**config.mk**
```make
export PLATFORM = asap7
export DESIGN_NAME = uart_byte_fifo
export DESIGN_NICKNAME = d
export VERILOG_FILES = /design/src/rtl/uart_byte_fifo.sv
export SDC_FILE = /design/constraint.sdc
export NUM_CORES = 1
export LEC_CHECK = 0
export BUFFER_PORTS_ARGS = -buffer_cell BUFx3_ASAP7_75t_R
export CAP_MARGIN = 25
export CORE_UTILIZATION = 50
export CORNER = WC
export CTS_CLUSTER_SIZE = 40
export DETAILED_ROUTE_END_ITERATION = 10
export PLACE_DENSITY = 0.7
export RECOVER_POWER = 25
export SETUP_SLACK_MARGIN = 20.0
export SKIP_LAST_GASP = 1
export SLEW_MARGIN = 25
export SYNTH_ARGS = -nofsm -noshare
export SYNTH_HDL_FRONTEND = slang
export SYNTH_SLANG_ARGS = --single-unit
```
**constraint.sdc**
```tcl
# times in ps, capacitances in fF
create_clock -name clk -period 1020 [get_ports clk]
set_clock_uncertainty 15 [all_clocks]
set_input_delay 204 -clock clk [delete_from_list [all_inputs] [get_ports clk]]
set_output_delay 204 -clock clk [all_outputs]
set_load 5 [all_outputs]
```
**src/rtl/uart_byte_fifo.sv**
```systemverilog
// Byte FIFO between a UART receiver and sender, with a four-phase req/ack handshake on each side.
// Optional macro UART_FIFO_DROP_EN: when full, acknowledge and discard incoming bytes instead of stalling.
module uart_byte_fifo #(
  parameter int DEPTH = 8,
  parameter int CW    = 4
) (
  input  logic          clk,
  input  logic          clr,
  input  logic          in_req,
  input  logic [7:0]    in_data,
  output logic          in_ack,
  output logic          out_req,
  output logic [7:0]    out_data,
  input  logic          out_ack,
  output logic [CW-1:0] count,
  output logic [7:0]    drop_cnt,
  output logic [2:0]    fsm_state
);

  localparam int AW = (DEPTH > 1) ? $clog2(DEPTH) : 1;

  // Handshake (both sides): req rises, ack rises, req falls, ack falls.
  // A byte moves only on the rising edge of ack; nothing else completes a transfer.
  typedef enum logic [0:0] {IN_IDLE, IN_WAIT} in_state_t;
  typedef enum logic [1:0] {OUT_IDLE, OUT_ACK, OUT_REL} out_state_t;

  in_state_t  in_state, in_next;
  out_state_t out_state, out_next;

  logic [7:0]    mem [DEPTH];
  logic [AW-1:0] wr_ptr, rd_ptr;
  logic          full, empty;
  logic          do_write, do_pop, do_load;

  assign full      = (count == CW'(DEPTH));
  assign empty     = (count == '0);
  assign in_ack    = (in_state == IN_WAIT);
  assign out_req   = (out_state == OUT_ACK);
  assign fsm_state = {in_state, out_state};

`ifdef UART_FIFO_DROP_EN
  logic do_drop;
`endif

  always_comb begin
    in_next  = in_state;
    do_write = 1'b0;
`ifdef UART_FIFO_DROP_EN
    do_drop  = 1'b0;
`endif
    case (in_state)
      IN_IDLE: begin
        if (in_req) begin
          if (!full) begin
            do_write = 1'b1;
            in_next  = IN_WAIT;
          end
`ifdef UART_FIFO_DROP_EN
          else begin
            do_drop = 1'b1;
            in_next = IN_WAIT;
          end
`endif
        end
      end
      IN_WAIT: if (!in_req) in_next = IN_IDLE;
      default: in_next = IN_IDLE;
    endcase
  end

  always_comb begin
    out_next = out_state;
    do_load  = 1'b0;
    do_pop   = 1'b0;
    case (out_state)
      OUT_IDLE: begin
        if (!empty) begin
          do_load  = 1'b1;
          out_next = OUT_ACK;
        end
      end
      OUT_ACK: begin
        if (out_ack) begin
          do_pop   = 1'b1;
          out_next = OUT_REL;
        end
      end
      OUT_REL: if (!out_ack) out_next = OUT_IDLE;
      default: out_next = OUT_IDLE;
    endcase
  end

  always_ff @(posedge clk or posedge clr) begin
    if (clr) begin
      in_state  <= IN_IDLE;
      out_state <= OUT_IDLE;
      wr_ptr    <= '0;
      rd_ptr    <= '0;
      count     <= '0;
      out_data  <= 8'h00;
    end else begin
      in_state  <= in_next;
      out_state <= out_next;
      if (do_write) wr_ptr <= wr_ptr + 1'b1;
      if (do_pop)   rd_ptr <= rd_ptr + 1'b1;
      // out_data only loads in OUT_IDLE, so it is frozen for the whole request.
      if (do_load)  out_data <= mem[rd_ptr];
      case ({do_write, do_pop})
        2'b10:   count <= count + 1'b1;
        2'b01:   count <= count - 1'b1;
        default: count <= count;
      endcase
    end
  end

  always_ff @(posedge clk) begin
    if (do_write) mem[wr_ptr] <= in_data;
  end

`ifdef UART_FIFO_DROP_EN
  always_ff @(posedge clk or posedge clr) begin
    if (clr) drop_cnt <= 8'h00;
    else if (do_drop && drop_cnt != 8'hFF) drop_cnt <= drop_cnt + 8'h01;
  end
`else
  assign drop_cnt = 8'h00;
`endif

endmodule

```
# Word level (Yosys, flattened, before mapping)

Memory sizes are Yosys's and may differ from the RTL's. A register that Yosys moved wholly into a read port is not among the register bits.
Cells that the tools add are included.

Flip-flop bits (word level): 13
Bits in writable memories: 64
Memories kept: 1

Add/sub/neg operators: 4
Equal/unequal tests: 8
Multiplexer cells: 16
Bitwise logic cells: 1
Reductions and logical operators: 4

Memory list:

| name | words | bits a word | read ports | clocked after memory_dff | wr ports | RTL line | text |
|---|---|---|---|---|---|---|---|
| mem  | 8     | 8           | 1          | 1                        | 1        | 30       | `logic [7:0] mem [DEPTH];` |

Operator list:

| cell                                                                  | count |
|---|---|
| 1-bit two-way mux                                                     | 10 |
| 4-bit case mux with 2 select lines                                    | 1 |
| 3-bit by 1-bit adder with 3-bit output, second input constant         | 2 |
| 2-bit two-way mux                                                     | 3 |
| 2-bit case mux with 3 select lines                                    | 1 |
| 4-bit by 1-bit adder with 4-bit output, second input constant         | 1 |
| 2-bit by 1-bit equality test with 1-bit output, second input constant | 2 |
| 2-bit equality test, second input constant                            | 2 |
| 4-bit equality test, second input constant                            | 1 |
| 4-bit zero test                                                       | 1 |
| 2-bit != test, second input constant                                  | 2 |
| 4-bit by 1-bit subtractor with 4-bit output, second input constant    | 1 |
| 3-bit AND reduction                                                   | 1 |
| 2-bit zero test                                                       | 1 |
| 2-bit by 1-bit != test with 1-bit output, second input constant       | 1 |
| 1-bit case mux with 2 select lines                                    | 1 |
| 2-bit nonzero test                                                    | 1 |
| 1-bit NOT                                                             | 1 |

# Logic depth before layout (Yosys ltp)

Gate-level depths: netlist of run 1.

Word-level depth: 6
Mapped depth: 9
Gate-level depth less buffers: 8

# Least setup slack after synthesis of run 1

OpenSTA, ideal clock, no wires.

Path kind: input-to-reg
Start: input in_req
End: register count[2]
Data arrival time: 466.4 ps
Slack: 504.0 ps
Stages: 8
Path through: AND2x2 OAI21x1 NAND2x1 INVx1 FAx1 NOR2x1 AO21x1 XNOR2x2

Longest elaborated chain between the ends: 4
Elaborated cells on any way between the ends: 6

Ends and longest elaborated chain:

| item                                                                                  | RTL line | text |
|---|---|---|
| start, declared                                                                       | 9        | `input logic in_req,` |
| 1-bit two-way mux *                                                                   | 53       | `if (in_req) begin` |
| 1-bit two-way mux *                                                                   | 51       | `case (in_state)` |
| 2-bit by 1-bit equality test with 1-bit output or 2-bit equality test (tied branches) | 108      | `case ({do_write, do_pop})` |
| 4-bit case mux with 2 select lines or 2-bit nonzero test (tied branches)              | -        |  |
| end signal, assigned                                                                  | 109      | `2'b10: count <= count + 1'b1;` |
| end signal, assigned                                                                  | 110      | `2'b01: count <= count - 1'b1;` |
| end signal, assigned                                                                  | 111      | `default: count <= count;` |
| end, declared                                                                         | 15       | `output logic [CW-1:0] count,` |

Every way passes the cells marked *; elsewhere a longest branch is shown, timed or not.
A chain may end at the register's enable or synchronous reset.

==> results of run 1 <==
[stage by stage]
step	total power, mW	hold WS [ps]	util	cell area, um^2
2_1_floorplan	0.346	79.2	-	60.0
3_3_place_gp	0.365	81.2	0.532	60.5
3_5_place_dp	0.367	81.4	0.532	60.5
4_1_cts	0.419	82.0	0.550	62.5
5_1_grt	0.434	83.4	0.557	63.3
6_report	0.418	82.0	0.557	63.3
[cell usage in the layout, fill, tap and decap left out, types with 2 or more instances in the layout]
| cell type | count |
|---|---|
| DFFHQNx1 | 64 |
| DFFASRHQNx1 | 21 |
| AND4x1 | 2 |
| OR3x1 | 2 |
| INVx3 | 2 |
| TIELOx1 | 8 |
| INVx1 | 53 |
| OA21x2 | 20 |
| XNOR2x2 | 7 |
| BUFx4 | 9 |
| AO21x2 | 10 |
| AND2x2 | 8 |
| TIEHIx1 | 21 |
| NAND2x1 | 43 |
| BUFx4f | 7 |
| BUFx2 | 4 |
| OR5x1 | 10 |
| NOR2x1 | 53 |
| AO21x1 | 50 |
| OA211x2 | 34 |
| BUFx3 | 28 |
| AND3x1 | 14 |
[where the power goes]
group	total, mW	internal, mW	switching (mW)
Clock	0.0538	0.0269	0.0269
Sequential	0.180	0.149	0.0300
Combinational	0.185	0.0971	0.0876
Total	0.418	0.273	0.145
[layer usage]
layer / track usage / part of all wire / vias up
M1: - / - / 1469
M2: 0.200 / 0.43 / 2028
M3: 0.143 / 0.46 / 182
M4: 0.0186 / 0.087 / 23
M5: 0.0257 / 0.024 / 0
M6: 0 / 0 / 0
M7: 0 / 0 / -
[worst paths after layout]
| check | startpoint | slack [ps] | depth (start not counted) | to |
|---|---|---|---|---|
| worst min register to register | mem[2][4] | 82 | 2 | mem[2][4] |
| worst max-delay path | rd_ptr[0] | 459 | 5 | out_data[4] |
| worst max register to register | rd_ptr[0] | 459 | 5 | out_data[4] |
| worst min-delay path | mem[2][4] | 82 | 2 | mem[2][4] |
| min in group asynchronous | clr | 145 | 3 | out_data[5] |
| max in group asynchronous | clr | 803 | 3 | out_data[3] |
[critical path, cell delays in order, from the launching register on]
cell and delay, ps:
DFFASRHQNx1 85, BUFx2 145, INVx3 112, OA211x2 84, OR5x1 79, OA21x2 32
[state kept, by name, indices dropped and copies added, names as in the netlist]
name       count
mem           64
out_data       8
count          4
rd_ptr         3
wr_ptr         3
out_state      2
in_ack         1
[cell type report]
type                            count  area (um^2)
Inverter                           55         2.45
Sequential cell                    85         26.6
Fill cell                         601         50.4
Clock buffer                       13         1.75
Clock inverter                      3        0.292
Timing Repair Buffer               38         3.51
Multi-Input combinational cell    258         25.1
Tie cell                           29         1.27
Tap cell                           78         2.27
[cell families after synthesis]
| logic type | Yosys count | synth area share |
|---|---|---|
| simple gates | 134 | 0.209 |
| compound gates | 115 | 0.196 |
| buf+inv | 89 | 0.116 |
| flops | 85 | 0.453 |
| xor+xnor | 8 | 0.0218 |
| other cells | 2 | 0.00149 |
| fa+ha+maj | 1 | 0.00347 |
==> flow_metrics.tcl, run 1 <==
set metrics [dict create \
    p_per_area_nw_per_um2 6610 \
    critPathArrivalTime_ps 638 \
    postLayoutSetupSlackWorst_ps 459 \
    syn_avg_cell_area_um2 0.135 \
    status "finished clean" \
    drtPass1Iterations 3 \
    grt_pass1_vias 3297 \
    wl_m3_um 468 \
    die_area_um2 165 \
    worstMarginPinSlew_ps 290 \
    post_cts.repair.setup_buffers 0 \
    power_leakage_nw 648 \
    grt_max_degree 46 \
    dp.cells 535 \
    clock_latency_ps 94 \
    dpl.hpwl_um 717 \
    drt-wirelength-per-cell_um 1.83 \
    max-slew-margin-rel 0.0945 \
    ys_ff_latch 85 \
    synth_cell_types 29 \
    critPathMaxFanout 45 \
    drt_wl_total_um 1020 \
    fmax_mhz 1780 \
    synth_async_sr_flop_share 0.247 \
    hold_viol 0 \
    diodes 0 \
    die_w_um 12.8 \
    synthTopCellsByArea "DFFHQNx1 (32%), DFFASRHQNx1 (14%), NOR2x1 (7.9%)" \
    placement_rows 39 \
    dr_wl_m4_um 89 \
    routedLengthm2_um 441 \
    dp_slack_ps 438 \
    routabilityCongestion 0.555 \
    ctsHtreeMaxLevel 3 \
    synth_top_area_cell "DFFHQNx1" \
    cts_made_buffers 9 \
    areaGrowthSynthToFinish_pct 7.69 \
    final_cells 559 \
    yosysWarnings 1 \
    post-synth-top-count-cell "DFFHQNx1" \
    vias 3702 \
    hold_buffers 0 \
    hold_path_class "flip-flop to flip-flop" \
    crit_path_end_kind "flip-flop" \
    worstPathRequired_ps 1098 \
    synth-seq-area-share 0.453 \
    grt_pass1_wl_um 1640 \
    start_util 0.517 \
    rsz0062_at_grt "no" \
    clk_root_buffer_cell "BUFx4" \
    grt-ovfl-total 0 \
    cts_resized 0 \
    tns_ps 0 \
    peakVddDrop_mv 3.28 \
    path_clk_slew_ps 39 \
    setup.worst_path.start_class "flip-flop" \
    core-area_um2 114 \
    worstSetupPathType "flip-flop to flip-flop" \
    finalMaxSlewViolations 0 \
    grt_usage 0.0786 \
    drt-vias-per-instance 6.62 \
    timing.final.crit_share 0.550 \
    clock_sinks 85 \
    route.detailed.drc 0 \
    synth_area_um2 58.8 \
    maxCapViolCount 0 \
    die_h_um 12.8 \
    antenna_left 0 \
    synthFlopType "DFFHQNx1" \
    drive_gt1_frac 0.283 \
    ios 37 \
    finalCriticalPeriod_ps 561 \
    synth_top_area_share 0.317 \
    setup_viol 0 \
    cts_buffer_depth 2 \
    netlist_instances 434 \
    drt-initial-drc-count 97 \
    portBuffers 28 \
    yosys-top-cells-count "DFFHQNx1 (64), NOR2x1 (53), INVx1 (52)" \
    cts_tree "done" \
    nNetsFinal 489 \
]
No activity file was read; power rests on OpenSTA's default activity.
==> run 2, diff against run 1 <==
- PLACE_DENSITY: 0.7 -> 0.73
- clock period: 1020 -> 492 ps (I/O delays scaled with it)
==> run 2 against run 1 <==
Compared with the run above:
- hold slack got worse by 73 ps
- die area did not move
- largest cell class unchanged
- worst setup slack got worse by 420 ps
- critical path type unchanged
- design area rose by 0.46%
- clock-buffer cell count did not move
- critical path depth rose by 3
- highest routed layer unchanged
- non-clock buffer count rose by 7
- maximum frequency rose by 24%
- first-iteration DRC count fell by 30%
- via count fell by 0.89%
==> flow_metrics.tcl, run 2 (synthesized netlist as in run 1, its figures left out) <==
set metrics [dict create \
    max-slew-margin-rel 0.358 \
    dr_wl_m4_um 95 \
    nNetsFinal 496 \
    min_delay_path_depth 2 \
    finalMaxSlewViolations 0 \
    r2r_cells 8 \
    diodes 0 \
    setup_viol 0 \
    power_leakage_nw 644 \
    drt-initial-drc-count 68 \
    drtPass1Iterations 4 \
    crit_slowest_cell "DFFASRHQNx1" \
    setup.worst_path.start_class "flip-flop" \
    final_cells 566 \
    vias 3669 \
    crit_chain "NAND3x2 -> OAI21x1 -> NAND2x1 -> INVx1 -> FAx1 -> AND3x1 -> AO21x1 -> XNOR2x2" \
    hold_buffers 0 \
    finalCriticalPeriod_ps 454 \
    drive_gt1_frac 0.295 \
    grt-ovfl-total 0 \
    grt_max_degree 43 \
    worstPathRequired_ps 548 \
    grt_pass1_wl_um 1630 \
    dp.cells 544 \
    routedLengthm2_um 425 \
    drt-vias-per-instance 6.48 \
    top_register "mem" \
    critPathBufInv 1 \
    maxCapViolCount 0 \
    hold_viol 0 \
    power.total_mw 0.865 \
    clk_root_buffer_cell "BUFx4" \
    peakVddDrop_mv 6.60 \
    crit_family "simple AND/OR/NAND/NOR gates" \
    dpl.hpwl_um 683 \
    die_area_um2 165 \
    grt_usage 0.0784 \
    antenna_left 0 \
    hold_path_class "input port to flip-flop" \
    layout_commonest_cell "DFFHQNx1" \
    clock_sinks 85 \
    placement_rows 39 \
    ctsHtreeMaxLevel 3 \
    reg_top3 "mem: 64 flops, out_data: 8 flops, count: 4 flops" \
    critPathMaxFanout 5 \
    drt-wirelength-per-cell_um 1.80 \
    ios 37 \
    rsz0062_at_grt "no" \
    dp_slack_ps 12.4 \
    utilization 0.559 \
    crit_path_end_kind "flip-flop" \
    postLayoutSetupSlackWorst_ps 38.2 \
    largest_reg_flops 64 \
    die_h_um 12.8 \
    portBuffers 28 \
    core-area_um2 114 \
    worstMarginPinSlew_ps 205 \
    cts_made_buffers 9 \
    route.detailed.drc 0 \
    areaGrowthSynthToFinish_pct 8.18 \
    path_clk_slew_ps 38 \
    critical_path.max_stage_delay_ps 120 \
    timing.final.crit_share 0.922 \
    clock_latency_ps 95 \
    cts_resized 0 \
    critPathArrivalTime_ps 509 \
    start_util 0.517 \
    wl_m3_um 469 \
    p_per_area_nw_per_um2 13600 \
    die_w_um 12.8 \
    grt_pass1_vias 3337 \
    path_depth 8 \
    fmax_mhz 2200 \
    cts_buffer_depth 2 \
    routabilityCongestion 0.553 \
    status "finished clean" \
    tns_ps 0 \
    mostFrequentLayoutCells "DFFHQNx1 (64), INVx1 (53), NOR2x1 (53)" \
    worstSetupPathType "flip-flop to flip-flop" \
    drt_wl_total_um 1020 \
    cts_tree "done" \
]
[run 2: path summary, 6_finish.rpt]
check                           from           end  slack [ps]
setup / recovery            count[1]      count[2]          38
hold / removal               out_ack  out_state[1]           9
setup reg to reg            count[1]      count[2]          38
hold reg to reg            mem[2][1]     mem[2][1]          82
max in group asynchronous        clr     wr_ptr[1]         302
min in group asynchronous        clr      count[3]          34
[run 2: metal layers]
layer  global-route usage  up-vias  part of all wire
M1                      -     1482                 -
M2                  0.190     1998              0.42
M3                  0.143      164              0.46
M4                 0.0259       25             0.093
M5                 0.0282        0             0.027
M6                      0        0                 0
M7                      0        -                 0
[run 2: per-stage QoR]
stage,hold slack (ps),cell area [um^2]
after floorplan,79.2,60.0
after global placement,81.1,61.3
after detailed placement,81.3,61.3
after CTS,6.50,63.4
after global routing,1.52,63.6
final,9.05,63.6
[run 2: worst register-to-register path, stage delays in order (launching register included)]
cell and delay (ps):
DFFASRHQNx1 120, NAND3x2 48, OAI21x1 34, NAND2x1 34
INVx1 23, FAx1 45, AND3x1 51, AO21x1 27
XNOR2x2 35
[run 2: cell type report]
cell class                      instances  area (um^2)
Sequential cell                        85         26.6
Tap cell                               78         2.27
Timing Repair Buffer                   45         3.83
Multi-Input combinational cell        258         25.3
Inverter                               55         2.45
Tie cell                               29         1.27
Fill cell                             589         50.1
Clock buffer                           13         1.57
Clock inverter                          3        0.306
[run 2: repair_timing]
action / 4_1_cts / 5_1_grt
setup buffers: 2 / 4
gates cloned: 0 / 0
pin swaps: 0 / 1
endpoints found under the setup margin: 2 / 4
[run 2: power by group]
group          internal [mW]  switching [mW]
combinational          0.203           0.183
sequential             0.309          0.0629
clock                 0.0491          0.0561
==> run 3, diff against run 2 <==
- CORE_UTILIZATION: 50 -> 45
- PLACE_DENSITY: 0.73 -> 0.67
- SLEW_MARGIN: 25 -> unset
==> run 3 against run 2 <==
Compared with the run above:
- largest power group unchanged
- critical endpoint is now out_data[3]
- register-to-register slack worse by 9 ps
- sequential share of layout area decreased by 0.63 points
- non-clock buffer count decreased by 1
==> flow_metrics.tcl, run 3 (synthesized netlist as in run 1, its figures left out) <==
set metrics [dict create \
    status "finished clean" \
    switchingPower_mw 0.305 \
    drive_gt1_frac 0.294 \
    cts_tree "done" \
    diodes 0 \
    tns_ps 0 \
    drt_wl_total_um 1040 \
    finalMaxSlewViolations 0 \
    worstMarginPinSlew_ps 274 \
    fmax_mhz 2160 \
    grt_max_degree 45 \
    top_usage_layer "M2" \
    rrSetupSlack_ps 30 \
    hold_buffers 0 \
    grt_util_m2 0.173 \
    worstPathRequired_ps 566 \
    clock_latency_ps 93 \
    power_frac_seq 0.412 \
    worstSetupPathType "flip-flop to flip-flop" \
    drt-initial-drc-count 73 \
    finalCriticalPeriod_ps 462 \
    nFillCells 655 \
    hold_path_class "input port to flip-flop" \
    power_leakage_nw 667 \
    nNetsFinal 495 \
    grt_pass1_vias 3417 \
    grt_pass1_wl_um 1670 \
    grt-ovfl-total 0 \
    maxCapViolCount 0 \
    use_m4 0.0257 \
    seq_area_um2 26.6 \
    path_clk_slew_ps 39 \
    antenna_left 0 \
    peakVddDrop_mv 3.65 \
    internal_power_mw 0.598 \
    utilization 0.500 \
    multiInputGateArea_um2 25.3 \
    ctsHtreeMaxLevel 3 \
    p_per_area_nw_per_um2 14000 \
    areaGrowthSynthToFinish_pct 9.85 \
    timing.final.crit_share 0.940 \
    max-slew-margin-rel 0.143 \
    reg_top3 "mem: 64 flops, out_data: 8 flops, count: 4 flops" \
    setup.worst_path.start_class "flip-flop" \
    power.total_mw 0.904 \
    routabilityCongestion 0.537 \
    dpl.hpwl_um 699 \
    rsz0062_at_grt "yes" \
    die_w_um 13.4 \
    mostFrequentLayoutCells "DFFHQNx1 (64), INVx1 (53), NOR2x1 (53)" \
    vias 3740 \
    layout_commonest_cell "DFFHQNx1" \
    die_area_um2 180 \
    portBuffers 28 \
    final_area_um2 64.6 \
    core-area_um2 129 \
    clock_sinks 85 \
    critPathMaxFanout 8 \
    hold_slack_ps 9.35 \
    drt-vias-per-instance 6.55 \
    drtPass1Iterations 3 \
    route.detailed.drc 0 \
    die_h_um 13.4 \
    cts_buffer_depth 2 \
    m3_usage 0.139 \
    placement_rows 42 \
    largest_reg_flops 64 \
    critPathArrivalTime_ps 537 \
    ios 37 \
    setup_viol 0 \
    top_register "mem" \
    p_sw_frac 0.337 \
    drt-wirelength-per-cell_um 1.82 \
    cts_made_buffers 9 \
    clk_root_buffer_cell "BUFx4" \
    start_util 0.455 \
    crit_path_end_kind "flip-flop" \
    p_comb_frac 0.430 \
    clkPwrFrac 0.157 \
    placed_cell_area_um2 61.6 \
    grt_usage 0.0739 \
    hold_viol 0 \
]
[run 3: changes by cell type in the layout (fill, tap and decap cells not counted), sizes merged]
cell	previous run	this run
BUF	58	59
INV	58	56
[run 3: critical path, stage by stage, from the launching register on]
cell and delay [ps]:
DFFASRHQNx1 123, NAND3x2 46, BUFx2 46, NOR2x1 18, OR3x1 85, OR5x1 87, OA21x2 35
[run 3: final cells by class]
cell class                 count  share of cell area
clock buffer                  15              0.0406
clock inverter                 1             0.00158
inverter                      55              0.0379
multi-input combinational    258               0.391
sequential                    85               0.412
tap                           84              0.0379
tie                           29              0.0196
timing repair buffer          44              0.0587
[run 3: final timing paths]
path,cells past startpoint,endpoint,startpoint
setup / recovery,6,out_data[3],count[0]
hold / removal,2,out_state[1],out_ack
setup reg to reg,6,out_data[3],count[0]
hold reg to reg,2,mem[7][0],mem[7][0]
max in group asynchronous,2,wr_ptr[1],clr
min in group asynchronous,2,out_data[5],clr
[run 3: routing by layer]
metal | share of wire | wire [um] | vias up
M1 | - | - | 1481
M2 | 0.42 | 439 | 2069
M3 | 0.46 | 478 | 166
M4 | 0.088 | 91 | 24
M5 | 0.026 | 27 | 0
M6 | 0 | 0 | 0
M7 | 0 | 0 | -
[run 3: power by group through the flow]
| stage | clock [mW] | sequential, mW | combinational [mW] |
|---|---|---|---|
| 3_5_place_dp | 0 | 0.380 | 0.384 |
| 3_3_place_gp | 0 | 0.380 | 0.380 |
| 4_1_cts | 0.143 | 0.373 | 0.386 |
| 6_report | 0.142 | 0.373 | 0.389 |
| 5_1_grt | 0.148 | 0.378 | 0.409 |
| 2_1_floorplan | 0 | 0.372 | 0.345 |
[run 3: per-stage QoR]
step                      setup slack, ps  std cells
after floorplan                      29.5        461
after detailed placement             23.5        551
final                                29.6        571
after global placement               37.4        551
after global routing                 18.9        571
after CTS                            21.1        567
[run 3: repair_timing]
action | 4_1_cts | 5_1_grt
setup buffers | 0 | 4
setup endpoints to repair | 0 | 19
gates resized for setup | 0 | 2
